===== src/rtl/tdc_mc_interval.sv =====
// tdc_mc_interval: multi-channel coarse time-interval digitiser.
//
// Each of NCH asynchronous inputs is synchronised and turned into a one-cycle
// rising-edge pulse. Intervals are measured in clk_100m cycles, either between
// consecutive edges of one channel (mode=0) or from the latest channel-0 edge
// to the first following edge of each other channel (mode=1). Results pass
// through a one-entry pending register per channel and a round-robin arbiter
// into a first-word-fall-through FIFO that feeds a valid/ready stream.
//
// Ports:
//   clk_100m    system clock
//   rst_n       asynchronous active-low reset
//   signal_in   NCH asynchronous measured inputs
//   enable      measurement enable; low disarms all channels and holds the timestamp
//   mode        0 = period per channel, 1 = start-stop; sampled on enable rising
//   m_valid     result available
//   m_ready     consumer accepts the current result
//   m_interval  interval in cycles
//   m_chan      source channel of the result
//   m_sat       interval saturated (always 0 unless TDC_SAT_EN)
//   fifo_full   result FIFO holds DEPTH entries
//   drop_cnt    results lost to an occupied pending register, saturating
//
// Build option: define TDC_SAT_EN to replace the shared wrapping timestamp with
// a saturating age counter per channel; intervals of 2^CNT_W-1 cycles or more
// then report all-ones with m_sat=1.

module tdc_mc_interval #(
  parameter int  NCH         = 4,
  parameter int  CNT_W       = 24,
  parameter int  DEPTH       = 16,
  parameter int  SYNC_STAGES = 2,
  localparam int CH_W        = $clog2(NCH)
) (
  input  logic             clk_100m,
  input  logic             rst_n,
  input  logic [NCH-1:0]   signal_in,
  input  logic             enable,
  input  logic             mode,
  output logic             m_valid,
  input  logic             m_ready,
  output logic [CNT_W-1:0] m_interval,
  output logic [CH_W-1:0]  m_chan,
  output logic             m_sat,
  output logic             fifo_full,
  output logic [15:0]      drop_cnt
);

  localparam int AW = $clog2(DEPTH);

  // synchronisers and edge detection
  logic [SYNC_STAGES-1:0] sync_q [NCH];
  logic [NCH-1:0]         prev_q;
  logic [NCH-1:0]         edge_p;

  always_ff @(posedge clk_100m or negedge rst_n) begin
    if (!rst_n) begin
      for (int i = 0; i < NCH; i++) sync_q[i] <= '0;
      prev_q <= '0;
    end else begin
      for (int i = 0; i < NCH; i++) begin
        sync_q[i] <= {sync_q[i][SYNC_STAGES-2:0], signal_in[i]};
        prev_q[i] <= sync_q[i][SYNC_STAGES-1];
      end
    end
  end

  always_comb begin
    for (int i = 0; i < NCH; i++) edge_p[i] = sync_q[i][SYNC_STAGES-1] & ~prev_q[i];
  end

  // mode is captured on the enable rising edge and applies from that cycle on
  logic en_q, mode_q, mode_eff;
  assign mode_eff = (enable && !en_q) ? mode : mode_q;

  always_ff @(posedge clk_100m or negedge rst_n) begin
    if (!rst_n) begin
      en_q   <= 1'b0;
      mode_q <= 1'b0;
    end else begin
      en_q <= enable;
      if (enable && !en_q) mode_q <= mode;
    end
  end

  // ref_load: this channel's reference is replaced this cycle.
  // res_v: this channel produces a result this cycle. A stop edge coinciding
  // with a start edge still measures against the old start because res_v reads
  // the registered reference before ref_load overwrites it.
  logic [NCH-1:0] armed_q, done_q, ref_load, res_v;

  always_comb begin
    for (int i = 0; i < NCH; i++) begin
      ref_load[i] = 1'b0;
      res_v[i]    = 1'b0;
      if (enable) begin
        if (mode_eff) begin
          if (i != 0) begin
            ref_load[i] = edge_p[0];
            res_v[i]    = edge_p[i] & armed_q[i] & ~done_q[i];
          end
        end else begin
          ref_load[i] = edge_p[i];
          res_v[i]    = edge_p[i] & armed_q[i];
        end
      end
    end
  end

  always_ff @(posedge clk_100m or negedge rst_n) begin
    if (!rst_n) begin
      armed_q <= '0;
      done_q  <= '0;
    end else if (!enable) begin
      armed_q <= '0;
      done_q  <= '0;
    end else begin
      armed_q <= armed_q | ref_load;
      done_q  <= (done_q | res_v) & ~ref_load;
    end
  end

  logic [CNT_W-1:0] cur_int [NCH];
  logic [NCH-1:0]   cur_sat;

`ifdef TDC_SAT_EN
  // age = cycles since the reference edge; loading 1 makes age equal the
  // edge-to-edge difference on the cycle of the next edge
  logic [CNT_W-1:0] age_q [NCH];

  always_ff @(posedge clk_100m or negedge rst_n) begin
    if (!rst_n) begin
      for (int i = 0; i < NCH; i++) age_q[i] <= '0;
    end else begin
      for (int i = 0; i < NCH; i++) begin
        if (ref_load[i])      age_q[i] <= CNT_W'(1);
        else if (!(&age_q[i])) age_q[i] <= age_q[i] + 1'b1;
      end
    end
  end

  always_comb begin
    for (int i = 0; i < NCH; i++) begin
      cur_int[i] = age_q[i];
      cur_sat[i] = &age_q[i];
    end
  end
`else
  logic [CNT_W-1:0] ts_q;
  logic [CNT_W-1:0] ref_q [NCH];

  always_ff @(posedge clk_100m or negedge rst_n) begin
    if (!rst_n) begin
      ts_q <= '0;
      for (int i = 0; i < NCH; i++) ref_q[i] <= '0;
    end else begin
      ts_q <= enable ? ts_q + 1'b1 : '0;
      for (int i = 0; i < NCH; i++) if (ref_load[i]) ref_q[i] <= ts_q;
    end
  end

  always_comb begin
    for (int i = 0; i < NCH; i++) begin
      cur_int[i] = ts_q - ref_q[i];
      cur_sat[i] = 1'b0;
    end
  end
`endif

  // pending registers and round-robin arbiter
  logic [NCH-1:0]   pend_v, pend_sat, grant_oh;
  logic [CNT_W-1:0] pend_int [NCH];
  logic [CH_W-1:0]  rr_q, grant_idx, lo_idx, hi_idx;
  logic             lo_any, hi_any, push, pop, full_q;
  logic [CNT_W-1:0] push_int;
  logic             push_sat;
  logic [4:0]       ndrop;
  logic [16:0]      drop_sum;

  // lowest pending index at/after the pointer wins, else lowest overall
  always_comb begin
    lo_any = 1'b0;
    hi_any = 1'b0;
    lo_idx = '0;
    hi_idx = '0;
    for (int i = NCH-1; i >= 0; i--) begin
      if (pend_v[i]) begin
        lo_any = 1'b1;
        lo_idx = CH_W'(i);
        if (CH_W'(i) >= rr_q) begin
          hi_any = 1'b1;
          hi_idx = CH_W'(i);
        end
      end
    end
    grant_idx = hi_any ? hi_idx : lo_idx;
    push      = lo_any & ~full_q;
    push_int  = '0;
    push_sat  = 1'b0;
    ndrop     = '0;
    for (int i = 0; i < NCH; i++) begin
      grant_oh[i] = push && (grant_idx == CH_W'(i));
      if (grant_idx == CH_W'(i)) begin
        push_int = pend_int[i];
        push_sat = pend_sat[i];
      end
    end
    // a pending entry leaving this cycle frees its slot for a same-cycle result
    for (int i = 0; i < NCH; i++) ndrop = ndrop + 5'(res_v[i] & pend_v[i] & ~grant_oh[i]);
    drop_sum = {1'b0, drop_cnt} + {12'd0, ndrop};
  end

  always_ff @(posedge clk_100m or negedge rst_n) begin
    if (!rst_n) begin
      pend_v   <= '0;
      pend_sat <= '0;
      for (int i = 0; i < NCH; i++) pend_int[i] <= '0;
      rr_q     <= '0;
      drop_cnt <= '0;
    end else begin
      for (int i = 0; i < NCH; i++) begin
        if (res_v[i] && (!pend_v[i] || grant_oh[i])) begin
          pend_v[i]   <= 1'b1;
          pend_int[i] <= cur_int[i];
          pend_sat[i] <= cur_sat[i];
        end else if (grant_oh[i]) begin
          pend_v[i] <= 1'b0;
        end
      end
      if (push) rr_q <= (grant_idx == CH_W'(NCH-1)) ? '0 : grant_idx + 1'b1;
      drop_cnt <= drop_sum[16] ? 16'hFFFF : drop_sum[15:0];
    end
  end

  // result FIFO, first-word-fall-through
  logic [CNT_W-1:0] mem_int  [DEPTH];
  logic [CH_W-1:0]  mem_chan [DEPTH];
  logic [DEPTH-1:0] mem_sat;
  logic [AW-1:0]    wr_q, rd_q;
  logic [AW:0]      cnt_q, cnt_nxt;

  assign m_valid = (cnt_q != '0);
  assign pop     = m_valid & m_ready;

  always_comb begin
    cnt_nxt = cnt_q;
    if (push && !pop)      cnt_nxt = cnt_q + 1'b1;
    else if (!push && pop) cnt_nxt = cnt_q - 1'b1;
  end

  always_ff @(posedge clk_100m) begin
    if (push) begin
      mem_int[wr_q]  <= push_int;
      mem_chan[wr_q] <= grant_idx;
      mem_sat[wr_q]  <= push_sat;
    end
  end

  always_ff @(posedge clk_100m or negedge rst_n) begin
    if (!rst_n) begin
      wr_q   <= '0;
      rd_q   <= '0;
      cnt_q  <= '0;
      full_q <= 1'b0;
    end else begin
      if (push) wr_q <= wr_q + 1'b1;
      if (pop)  rd_q <= rd_q + 1'b1;
      cnt_q  <= cnt_nxt;
      full_q <= (cnt_nxt == (AW+1)'(DEPTH));
    end
  end

  // storage is not reset, so outputs are forced to zero while empty
  assign m_interval = m_valid ? mem_int[rd_q]  : '0;
  assign m_chan     = m_valid ? mem_chan[rd_q] : '0;
  assign m_sat      = m_valid & mem_sat[rd_q];
  assign fifo_full  = full_q;

endmodule


===== config.mk =====
export PLATFORM = asap7
export DESIGN_NAME = tdc_mc_interval
export DESIGN_NICKNAME = d
export VERILOG_FILES = /design/src/rtl/tdc_mc_interval.sv
export SDC_FILE = /design/constraint.sdc
export NUM_CORES = 1
export LEC_CHECK = 0
export BUFFER_PORTS_ARGS = -buffer_cell BUFx2_ASAP7_75t_R
export CAP_MARGIN = 10
export CELL_PAD_IN_SITES_DETAIL_PLACEMENT = 1
export CELL_PAD_IN_SITES_GLOBAL_PLACEMENT = 2
export CORE_ASPECT_RATIO = 0.9
export CORE_UTILIZATION = 39
export CORNER = BC
export CTS_CLUSTER_SIZE = 10
export DETAILED_ROUTE_END_ITERATION = 8
export PLACE_DENSITY = 0.84
export RECOVER_POWER = 25
export SYNTH_ARGS = -nofsm -noshare
export SYNTH_HDL_FRONTEND = slang
export SYNTH_SLANG_ARGS = --single-unit

===== constraint.sdc =====
# times in ps, capacitances in fF
create_clock -name clk_100m -period 480 [get_ports clk_100m]
set_input_delay 48 -clock clk_100m [delete_from_list [all_inputs] [get_ports clk_100m]]
set_output_delay 48 -clock clk_100m [all_outputs]
set_load 0.5 [all_outputs]

Word-level counts from Yosys, hierarchy flattened
Memory sizes are Yosys's and may differ from the RTL's.
Index checks and enable logic that the tools add are counted.
{ "word_totals": {"out_inout_bits": 45, "input_bits": 9, "mem_count": 2, "ram_bits": 416, "ff_bits": 290} }
{ "classes": {"muxes": 65, "bitwise": 40, "n_lt_le_gt_ge": 6, "add_sub_neg": 14, "n_eq_ne": 4, "n_reduce_logical": 29} }
{ "memory_table": {"columns": ["memory", "depth", "width", "read_ports", "rd_ports_with_merged_regs", "wr", "line", "rtl"], "rows": [
  ["mem_int", 16, 24, 1, 0, 1, "236", "logic [CNT_W-1:0] mem_int [DEPTH];"],
  ["mem_chan", 16, 2, 1, 0, 1, "237", "logic [CH_W-1:0] mem_chan [DEPTH];"]
]} }
{ "op_table": {"columns": ["operator", "count"], "rows": [
  ["$mux W24", 6],
  ["$sub A24 B24 Y24", 4],
  ["$mux W1", 39],
  ["$mux W2", 13],
  ["$add A24 B1 Y24 const B", 1],
  ["$and A1 B5 Y5", 4],
  ["$not A1 Y5", 4],
  ["$and A1 B1 Y1", 18],
  ["$add A16 B5 Y17", 1],
  ["$and A16 B16 Y16", 1],
  ["$mux W16", 1],
  ["$not A16 Y16", 1],
  ["$add A5 B5 Y5", 3],
  ["$logic_and A1 B1 Y1", 12],
  ["$lt A4 B5 Y1 const B", 2],
  ["$mux W5", 2],
  ["$add A4 B1 Y4 const B", 2],
  ["$mux W4", 2],
  ["$not A1 Y1", 8],
  ["$or A4 B4 Y4", 2],
  ["$reduce_bool A2 Y1", 4],
  ["$logic_not A1 Y1", 7],
  ["$add A5 B1 Y5 const B", 1],
  ["$eq A5 B5 Y1 const B", 1],
  ["other kinds (14)", 19]
]} }

Depth between registers and ports, before layout
Gate-level depths: netlist of the first run.
{ "logic_depth": {"ltp_word": 17, "ltp_mapped": 21, "mapped_depth_nobuf": 20} }

Least setup slack after synthesis of the first run
OpenSTA, ideal clock, no wires.
{ "synth_timing": {"path_type": "reg2reg", "startpoint": "reg pend_v[0]", "endpoint": "reg drop_cnt[10]", "setup_slack_ps": -29.6, "arrival_time_ps": 494.3, "path_stages_with_launch": 19, "t_required_ps": 464.7, "cell_sequence": "DFFASRHQNx1 -> INVx1 -> AO22x1 -> AND2x2 -> AOI221x1 -> AND2x2 -> AO21x1 -> BUFx2 -> INVx1 -> NAND2x1 -> FAx1 -> XNOR2x2 -> NOR2x1 -> FAx1 -> MAJx2 -> OR5x1 -> OR3x1 -> BUFx2 -> NAND2x1"} }
{ "synth_via": {"elab_chain_cells": 11, "elab_cells_between_ends": 28, "cone_classes": "add/sub: 4; eq/ne: 3; mux: 6; bitwise: 10; reduce/logical: 5"} }
{ "synth_rtl": {"columns": ["item", "line", "rtl"], "rows": [
  ["start, declared", "171", "logic [NCH-1:0] pend_v, pend_sat, grant_oh;"],
  ["start signal, assigned", "215", "pend_v <= '0;"],
  ["start signal, assigned by index", "223", "pend_v[i] <= 1'b1;"],
  ["start signal, assigned by index", "227", "pend_v[i] <= 1'b0;"],
  ["$mux W2 / $mux W1 (equally long branches)", "187", "if (pend_v[i]) begin"],
  ["$mux W2", "196", "grant_idx = hi_any ? hi_idx : lo_idx;"],
  ["$eq A2 B1 Y1 / $logic_not A2 Y1 (equally long branches)", "202", "grant_oh[i] = push && (grant_idx == CH_W'(i));"],
  ["$logic_and A1 B1 Y1", "202", null],
  ["$not A1 Y5", "209", "for (int i = 0; i < NCH; i++) ndrop = ndrop + 5'(res_v[i] & pend_v[i] & ~grant_oh[i]);"],
  ["$and A1 B5 Y5", "209", null],
  ["$add A5 B5 Y5 (2 in a row)", "209", null],
  ["$add A5 B5 Y5 (*)", "209", null],
  ["$add A16 B5 Y17 (*)", "210", "drop_sum = {1'b0, drop_cnt} + {12'd0, ndrop};"],
  ["$mux W16 (*)", "231", "drop_cnt <= drop_sum[16] ? 16'hFFFF : drop_sum[15:0];"],
  ["end signal, assigned", "231", null],
  ["end, declared", "46", "output logic [15:0] drop_cnt"]
]} }
Every way passes the cells marked *; elsewhere a longest branch is shown, timed or not.
A chain may end at the register's enable or synchronous reset.

Worst setup path after layout of the first run
{ "layout_timing": {"startpoint": "reg pend_v[2]", "endpoint": "reg drop_cnt[14]"} }
{ "layout_via": {"elab_chain_cells": 15, "elab_cells_between_ends": 40, "cone_classes": "add/sub: 4; eq/ne: 3; mux: 18; bitwise: 10; reduce/logical: 5"} }
{ "layout_rtl": {"columns": ["item", "line", "rtl"], "rows": [
  ["$mux W2 / $mux W1 (equally long branches)", "187", null],
  ["$mux W2 / $mux W1 (equally long branches)", "190", "if (CH_W'(i) >= rr_q) begin"],
  ["$mux W2 / $mux W1 (equally long branches)", "187", null],
  ["$mux W2 / $mux W1 (equally long branches)", "190", null],
  ["$mux W2 / $mux W1 (equally long branches)", "187", null],
  ["$mux W2", "196", null],
  ["$eq A2 B1 Y1 / $logic_not A2 Y1 (equally long branches)", "202", null],
  ["$logic_and A1 B1 Y1", "202", null],
  ["$not A1 Y5", "209", null],
  ["$and A1 B5 Y5", "209", null],
  ["$add A5 B5 Y5 (2 in a row)", "209", null],
  ["$add A5 B5 Y5 (*)", "209", null],
  ["$add A16 B5 Y17 (*)", "210", null],
  ["$mux W16 (*)", "231", null]
]} }
Marks and branches as above.

==> results of run 1 <==
layer usage:
metal / GRT usage (%) / share of wire, % / wire length [um]
M2: 24.2 / 42 / 5510
M6: 0 / 0 / 0
M7: 0 / 0 / 0
M3: 20.2 / 49 / 6440
M4: 1.76 / 7.0 / 916
M5: 1.32 / 1.5 / 198
registers in the layout (all words and copies together), names as in the netlist, 2 cells and up:
name	cells
mem_sat	16
rd_q	4
rr_q	2
drop_cnt	16
sync_q	8
armed_q	4
mem_int	384
prev_q	4
mem_chan	32
pend_v	4
ts_q	24
done_q	3
pend_int	96
cnt_q	5
ref_q	96
wr_q	4
per-stage QoR:
| step | worst slack, ps | area, um2 | power, W | setup TNS [ps] | hold slack, ps |
|---|---|---|---|---|---|
| 3_5_place_dp | -15.8 | 562 | 0.00983 | -125 | 31.4 |
| 5_1_grt | 0.0256 | 593 | 0.0127 | 0 | 2.72 |
| 2_1_floorplan | 0.244 | 566 | 0.00910 | 0 | 30.8 |
| 3_3_place_gp | -9.29 | 562 | 0.00979 | -67.5 | 31.2 |
| 4_1_cts | 10.0 | 593 | 0.0123 | 0 | 0.219 |
| 6_report | 13.7 | 593 | 0.0123 | 0 | 8.13 |
how the worst max path moves through the flow:
stage,startpoint,to,slack (ps),depth (start not counted)
6_report,pend_v[2],drop_cnt[14],14,17
5_1_grt,pend_v[2],drop_cnt[6],0.03,16
4_1_cts,pend_v[2],drop_cnt[6],10,16
3_5_place_dp,pend_v[2],drop_cnt[6],-16,15
3_3_place_gp,pend_v[2],drop_cnt[8],-9,15
2_1_floorplan,pend_v[0],drop_cnt[10],0.2,18
cells in the final DEF, fill, tap and decap left out, types with 44 or more instances in the layout:
cell	count
AND2x2	203
AND3x1	111
AO21x1	334
BUFx16f	71
BUFx2	102
BUFx3	44
DFFASRHQNx1	273
DFFHQNx1	432
INVx1	297
MAJx2	75
NAND2x1	644
NOR2x1	73
OA211x2	189
OA21x2	617
OAI21x1	47
OR2x2	79
OR3x1	123
TIEHIx1	273
XNOR2x2	126
XOR2x2	54
worst max-delay path: stages (launching register included):
cell	delay, ps
DFFASRHQNx1	47
INVx1	21
AO22x1	24
AND2x2	15
AO221x2	28
AND3x1	14
OR2x2	23
OR3x1	27
FAx1	42
BUFx3	19
AND2x2	15
XNOR2x2	22
FAx1	21
MAJx2	30
OR5x2	44
OR3x1	27
NAND2x1	9
OA21x2	17
cell type report:
| type | instances | area, um2 | area share (%) |
|---|---|---|---|
| Tap cell | 331 | 9.65 | 1.63 |
| Clock buffer | 100 | 25.8 | 4.36 |
| Inverter | 300 | 13.2 | 2.22 |
| Sequential cell | 705 | 229 | 38.7 |
| Multi-Input combinational cell | 2831 | 288 | 48.6 |
| Tie cell | 273 | 11.9 | 2.02 |
| Timing Repair Buffer | 141 | 12.0 | 2.03 |
| Clock inverter | 8 | 2.51 | 0.423 |
power by group through the flow:
stage / Combinational [W] / Clock, W / Sequential (W)
2_1_floorplan: 0.00495 / 0 / 0.00415
3_3_place_gp: 0.00555 / 0 / 0.00423
3_5_place_dp: 0.00559 / 0 / 0.00424
4_1_cts: 0.00561 / 0.00254 / 0.00419
5_1_grt: 0.00585 / 0.00263 / 0.00424
6_report: 0.00560 / 0.00252 / 0.00419
logic make-up (layout without fill, tap and decap cells):
| group | after synthesis | count (layout) | synth area share (%) |
|---|---|---|---|
| simple gates | 1285 | 1286 | 20.6 |
| compound gates | 1276 | 1276 | 23.8 |
| flops | 705 | 705 | 41.4 |
| buf+inv | 627 | 549 | 6.68 |
| xor+xnor | 180 | 180 | 5.21 |
| fa+ha+maj | 89 | 89 | 2.29 |
| other cells | 1 | 273 | 0.00790 |
repair_timing:
action                                  CTS  global route
hold buffers                             24             0
hold endpoints to repair                 77             0
gates resized for setup                   1             1
endpoints found under the setup margin   10             7
pin swaps                                 1             1
setup buffers                             1             0
gates cloned                              0             1
==> metrics.txt, run 1 <==
status completed; Worst slew margin approximately 13%; fillers 8376; list of most frequent post-synthesis cells NAND2x1 (651), OA21x2 (617), DFFHQNx1 (432); Die W between 40 and 50 um; Setup CP Type reg -> reg; CP Launch Type register; most frequent cell after synthesis NAND2x1; worst skew pair latency between 80 and 90 ps; largest net degree at the start of global routing roughly 120; VDD IR max ~7000 uV; DRT Wirelength ~13000 um; CTS buffer count 80; GR Util All Layers 9.78%; synthesized flop and latch total roughly 710; Synth area leaders DFFHQNx1 (23%), DFFASRHQNx1 (19%), OA21x2 (11%), NAND2x1 (10%), AO21x1 (5.3%); leakage power ~370 nW; Least-Margin Pin Slew roughly 280 ps; DRC viols 0; Post-Synthesis Cells ~4200; Die ar. between 0.0015 and 0.002 mm2; number of synthesis warnings 1; NetSw 0.00433 W; FFs w/ async S/R, synth 38.7%; Hold Path Origin m_ready; Setup violations, final 0; first drt pass iteration count 4; Combinational Power Share 45.5%; Port Buffers 53; Max Cap Viol 0; CTS max path bufs 3; Detail Placement HPWL a little over 8000 um; dpl cells 4555; CTS tree done; CORE AREA ~0.0014 mm2; H-tree depth 3; DRT iter0 DRCs around 790; clock share of power between 20% and 30%; number of global-route vias before repair roughly 34000; grt total ovfl 0; pwr dens 20800 mW/mm2; Seq/Total Area, Yosys 41.4%; Antenna diodes 0; Initial Util about two fifths; mapped cell area roughly 550 um2; Vias roughly 38000; Clock Root Buffer BUFx8; Avg Cell Area, Syn between 0.1 and 0.15 um2; count of different cell masters after synthesis 42; top_reg_cell synth DFFHQNx1; Fmax 2140 MHz; Reg power frac between 30% and 40%; Nets approximately 4400; Final period util a little over nine tenths; share of layout cells above drive strength 1 between 30% and 40%; Die Ht 37.7 um; leading area contributor after synthesis DFFHQNx1; share of the synthesized area in the top cell type roughly 23%; max-slew violations 0; hold path depth 3; Routed WL per cell 2.79 um; Internal between 0.007 and 0.008 W; post-layout min period about 470 ps; crit-path max FO 7; reg2reg setup slack approximately 14 ps; Worst Path Required around 540 ps; first-pass GRT wire length just under 20000 um; row cnt ~130; Hold Vio Cnt, Final 0; worst r2r path cells 17; Clock Sinks around 710; Antenna Nets Post-Route 0; Reg2Reg Launch Point pend_v[2]; Sw Share 35.2%; area grow syn2layout 7.00%; final RePlAce weighted congestion between 0.5 and 0.6; Worst Clk Skew roughly 12 ps; clk slew on worst S/H paths around 10 ps; Worst Hold Path EP rd_q[0]; I/O pin count 54; post-layout util a little over two fifths; Hold Path Class in -> reg; vias per inst around 8; crit path capture type register; unrepaired setup endpoints after global routing no; r2r endpoint drop_cnt[14]; CP arrival about 530 ps; filler-free cell count of the finished design roughly 4700
Note: power is estimated with default switching activity, not from simulation.
==> run 2: changes to the inputs <==
CELL_PAD_IN_SITES_DETAIL_PLACEMENT = unset   (was 1)
CELL_PAD_IN_SITES_GLOBAL_PLACEMENT = unset   (was 2)
CORE_UTILIZATION = 57   (was 39)
GPL_TIMING_DRIVEN = 0   (was unset)
SKIP_CTS_REPAIR_TIMING = 1   (was unset)
==> run 2 against run 1 <==
The flow now finishes with violations (capacitance limit, slew limit); sequential share of layout area down 1.1 points; clock power about the same; worst hold slack worse by 2.4 ps; fmax down 1.2%; global-route usage up 4.3 points; combinational power up 6.4%; sequential cell count unchanged; die area down 30%; critical path type unchanged; largest power group unchanged; highest routed layer is now M7.
==> metrics.txt, run 2 (synthesis results as in run 1) <==
status complete, but fails checks; failing checks capacitance limit, slew limit; crit-path max FO 9; Sw Share between 30% and 40%; crit path capture type register; Die ar. between 0.001 and 0.0015 mm2; CTS buffer count 80; M3 Routed Length around 6600 um; clock share of power around a fifth; H-tree depth 3; worst skew pair latency 82 ps; Final WS setup between 7 and 8 ps; leakage power about 390 nW; CTS tree done; clk slew on worst S/H paths ~9 ps; reg2reg setup slack around 8 ps; CTS max path bufs 3; Clock Root Buffer BUFx8; Port Buffers between 50 and 60; CP Launch Type register; Worst slew margin -20.8%; Worst Clk Skew ~9.8 ps; GR Util All Layers around 14%; pwr dens approximately 21000 mW/mm2; Die Ht around 32 um; Die W roughly 35 um; Reg power frac around a third; DP Worst Slack -66.0 ps; Setup violations, final 0; hold_ws about 5.7 ps; DRT iter0 DRCs 973; Hold Vio Cnt, Final 0; Final period util 98.4%; CORE AREA 965 um2; DRT Wirelength ~13000 um; grt total ovfl 0; Largest register FFs between 300 and 400; NetSw between 0.004 and 0.005 W; Reg2Reg Launch Point pend_v[0]; Hold Path Class in -> reg; commonest non-fill, non-tap cell in the layout NAND2x1; Internal around 0.0082 W; M2 Routed Length 4540 um; Setup CP Type reg -> reg; row cnt around 110; Combinational Power Share between 40 and 50%; Worst Path Required around 540 ps; share of layout cells above drive strength 1 40.8%; Max Cap Viol 1; Detail Placement HPWL a little under 10000 um; Hold Path Origin enable; Antenna Nets Post-Route 0; Fmax 2120 MHz; max-slew violations just under 200; M4 WL post-DR 1700 um; area grow syn2layout 10.2%; Antenna diodes 0; crit path from pend_v[0]; first-pass GRT wire length 19600 um; largest net degree at the start of global routing 100; Routed WL per cell ~2.7 um; Nets 4633; VDD IR max between 15000 and 20000 uV; CP arrival 533 ps; Top reg by flops mem_int; Initial Util between 50% and 60%; post-route design area ~610 um2; Least-Margin Pin Slew 387 ps; first drt pass iteration count 4; vias per inst around 8; Clock Sinks ~710; DRC viols 0; Vias around 40000; Regs by FF count mem_int (384), pend_int (96), ref_q (96); commonest non-fill, non-tap cells in the layout NAND2x1 (650), OA21x2 (617), DFFHQNx1 (432); dpl cell area 579 um2; final RePlAce weighted congestion 0.620; number of global-route vias before repair roughly 35000; I/O pin count 54; post-layout min period about 470 ps
run 2: critical path, cell delays in order, from the launching register on:
cell and delay [ps]:
DFFASRHQNx1 52, INVx1 14, AO22x1 20, AND2x2 16
AOI221x1 19, AND2x2 23, AO21x2 23, BUFx6f 17
INVx1 9, NAND2x1 11, FAx1 35, BUFx3 19
XNOR2x2 28, NOR2x2 11, FAx1 21, MAJx2 27
OR5x1 46, OR3x1 28, BUFx6f 17, NAND2x1 11
run 2: power groups by stage:
stage,Sequential [W],Combinational [W],Clock [W]
floorplan,0.00415,0.00495,0
global placement,0.00422,0.00581,0
detailed placement,0.00422,0.00586,0
CTS,0.00417,0.00589,0.00255
global route,0.00422,0.00615,0.00262
finish,0.00418,0.00596,0.00255
run 2: routing by layer:
metal,GRT usage [%],share of wire [%]
M7,0,0.0076
M6,0,0.030
M5,2.49,2.4
M4,2.53,13
M3,29.7,50
M2,33.8,34
run 2: through the flow:
| step | util [%] | TNS [ps] | cells | total power, W |
|---|---|---|---|---|
| after detailed placement | 60.0 | -920 | 4764 | 0.0101 |
| after CTS | 63.0 | -806 | 4880 | 0.0126 |
| after global placement | 59.9 | -836 | 4761 | 0.0100 |
| after global routing | 63.3 | -6.65 | 4917 | 0.0130 |
| final | 63.3 | 0 | 4917 | 0.0127 |
| after floorplan | - | 0 | 4435 | 0.00910 |
run 2: worst paths after layout:
path                                endpoint  cells past startpoint
worst max-delay path             drop_cnt[8]                     19
worst min-delay path                    en_q                      4
worst max register to register   drop_cnt[8]                     19
worst min register to register     sync_q[1]                      1
max in group asynchronous       drop_cnt[15]                      7
min in group asynchronous          sync_q[6]                      5
run 2: cell type report:
type                            instances  area (um2)
Clock buffer                          111        27.4
Timing Repair Buffer                   96        7.26
Sequential cell                       705         229
Buffer                                324        23.9
Inverter                              300        13.1
Multi-Input combinational cell       2830         288
Clock inverter                          5        1.60
Fill cell                            4760         354
Tie cell                              273        11.9
Tap cell                              273        7.96
==> run 3: changes to the inputs <==
ABC_AREA = 1   (was unset)
==> run 3 against run 2 <==
The run still ends with capacitance limit, slew limit unresolved; critical path depth grew 4; combinational power increased by 12%; sequential cell count is the same; register-to-register slack improved by 3 ps; clock power about the same; synthesized cell count shrank 0.77%; total power increased by 4.0%; fmax increased by 0.74%; via count is 0.30% lower; sequential power is 5.3% lower; critical endpoint is now drop_cnt[1]; largest cell class unchanged; largest power group unchanged.
==> metrics.txt, run 3 <==
area of the multi-input gates approximately 270 um2; clk slew on worst S/H paths 9 ps; simple logic cell fraction of the synthesized area 17.3%; CP top delay family simple AND/OR/NAND/NOR gates; Setup CP Type reg -> reg; failing checks capacitance limit, slew limit; Regs by FF count mem_int (384), pend_int (96), ref_q (96); Hold Vio Cnt, Final 0; Clock Root Buffer BUFx8; first-pass GRT wire length between 20000 and 25000 um; Compound-Gate Fraction of Synth Area between 20 and 30%; CTS max path bufs 3; Initial Util between 50% and 60%; FFs w/ async S/R, synth between 30% and 40%; list of most frequent post-synthesis cells AO21x1 (670), INVx1 (485), NOR2x1 (450); Nets 4610; Worst Clk Skew between 10 and 15 ps; Largest stage delay, worst path around 47 ps; I/O pin count between 50 and 60; H-tree depth 3; CP Launch Type register; max-slew violations between 150 and 200; number of global-route vias before repair between 30000 and 40000; crit path capture type register; worst-path cell chain INVx1, BUFx3, NOR2x1, NAND2x1, NOR2x1, NOR2x1, BUFx3, NOR2x1, AO21x2, INVx1, NAND2x1, FAx1, BUFx3, BUFx3, XNOR2x2, NAND2x2, INVx3, FAx1, OAI21x1, AND4x2, NAND2x2, BUFx6f, NAND2x1; crit-path max FO 5; Final period util between 90% and 100%; DRT iter0 DRCs between 1000 and 1500; slowest cell on the critical path DFFASRHQNx1; Antenna Nets Post-Route 0; largest net degree at the start of global routing 102; FF+latch area about 230 um2; Worst Path Required 543 ps; number of synthesis warnings 1; Synth area leaders DFFHQNx1 (23%), DFFASRHQNx1 (19%), AO21x1 (11%), NOR2x1 (7.2%), AOI21x1 (6.6%); post-layout min period about 470 ps; share of layout cells above drive strength 1 26.6%; Die W between 30 and 40 um; share of the synthesized area in the top cell type a little under a quarter; Vias 39958; DRT Wirelength 14000 um; row cnt 108; hold_ws 6.26 ps; GR Util All Layers between 10% and 20%; CTS tree done; Avg Cell Area, Syn 0.132 um2; Hold Path Class in -> reg; Detail Placement HPWL approximately 11000 um; Max Cap Viol 2; commonest non-fill, non-tap cell in the layout AO21x1; leading area contributor after synthesis DFFHQNx1; status complete, but fails checks; xor and xnor area share after synthesis approximately 4.4%; worst skew pair latency 84 ps; Final Power around 0.013 W; top_reg_cell synth DFFHQNx1; first drt pass iteration count 5; fillers 4546; Top reg by flops mem_int; Seq/Total Area, Yosys a little over two fifths; CP arrival ~530 ps; grt total ovfl 0; commonest non-fill, non-tap cells in the layout AO21x1 (667), INVx1 (484), NOR2x1 (449); Port Buffers 53; adder-cell area share of the yosys netlist 0.883%; Setup TNS 0 ps; most frequent cell after synthesis AO21x1; Worst slew margin -12.5%; count of different cell masters after synthesis 50; Routed WL per cell 2.86 um; DP Worst Slack -69.4 ps; Clock Sinks 705; DRC viols 0; leakage power between 300 and 400 nW; Setup violations, final 0; pwr dens about 22000 mW/mm2; vias per inst around 8; area grow syn2layout 10.5%; Largest register FFs ~380; Fmax ~2100 MHz; Die ar. ~0.0011 mm2; Die Ht 31.4 um; synthesized flop and latch total approximately 710; WP buf/inv 8; VDD IR max 12100 uV; mapped cell area 547 um2; Least-Margin Pin Slew 360 ps; Antenna diodes 0; Final WS setup between 10 and 15 ps; final RePlAce weighted congestion ~0.64; largest family of logic cells by synthesized area compound AO/OA/AOI/OAI gates; CTS buffer count 80; Post-Synthesis Cells between 4000 and 5000; CORE AREA roughly 950 um2
==> run 3: changes by cell type after synthesis, moves of 123 or more <==
| cell | before | now |
|---|---|---|
| OA211x2 | 189 | 11 |
| INVx1 | 300 | 485 |
| AO21x1 | 335 | 670 |
| OR3x1 | 124 | 1 |
| NAND2x1 | 651 | 121 |
| AND2x2 | 203 | 330 |
| OA21x2 | 617 | 181 |
| AOI21x1 | 36 | 307 |
| NOR2x1 | 74 | 450 |
==> run 3: cell families (layout without fill, tap and decap cells) <==
group / Yosys count / after routing
buf+inv: 772 / 987
xor+xnor: 150 / 150
compound gates: 1422 / 1422
simple gates: 1052 / 1052
flops: 705 / 705
other cells: 1 / 273
fa+ha+maj: 29 / 29
==> run 3: power breakdown <==
part | total (W) | internal, W | switching (W)
combinational | 0.00668 | 0.00278 | 0.00390
clock | 0.00255 | 0.00156 | 0.000994
sequential | 0.00396 | 0.00351 | 0.000453
==> run 3: worst reg2reg max path: stages, from the launching register on <==
cell and delay (ps):
DFFASRHQNx1 47, INVx1 14, BUFx3 15, NOR2x1 9
NAND2x1 10, NOR2x1 12, NOR2x1 14, BUFx3 15
NOR2x1 22, AO21x2 28, INVx1 10, NAND2x1 10
FAx1 35, BUFx3 20, BUFx3 15, XNOR2x2 24
NAND2x2 11, INVx3 12, FAx1 26, OAI21x1 27
AND4x2 37, NAND2x2 12, BUFx6f 18, NAND2x1 11
==> run 3: per-layer routing <==
metal | routed length (um) | global-route usage (%) | vias to the layer above
M2 | 4550 | 37.9 | 21703
M5 | 280 | 2.25 | 14
M6 | 10 | 0 | 0
M3 | 6370 | 28.3 | 3787
M7 | 0 | 0 | -
M1 | - | - | 14161
M4 | 2790 | 6.07 | 293
==> run 3: layout make-up <==
cell class / instances / share of cell area [%]
tie: 273 / 1.98
multi-input combinational: 2653 / 45.4
sequential: 705 / 38.0
clock inverter: 7 / 0.447
clock buffer: 106 / 4.39
timing repair buffer: 103 / 1.31
buffer: 277 / 3.58
inverter: 494 / 3.62
tap: 271 / 1.31
==> run 3: final timing paths <==
| kind | startpoint | depth (start not counted) | slack, ps | endpoint |
|---|---|---|---|---|
| worst min register to register | sync_q[7] | 1 | 31 | prev_q[0] |
| worst min-delay path | m_ready | 3 | 6 | rd_q[1] |
| min in group asynchronous | rst_n | 4 | 38 | pend_int[35] |
| worst max-delay path | pend_v[0] | 23 | 11 | drop_cnt[1] |
| max in group asynchronous | rst_n | 6 | 61 | cnt_q[4] |
| worst max register to register | pend_v[0] | 23 | 11 | drop_cnt[1] |
==> run 3: metrics by stage <==
step                      instances  util (%)  cell area, um2
after floorplan                4403         -             559
after global placement         4727      60.1             570
after detailed placement       4729      60.1             571
after CTS                      4842      63.2             600
after global routing           4889      63.6             604
final                          4889      63.6             604
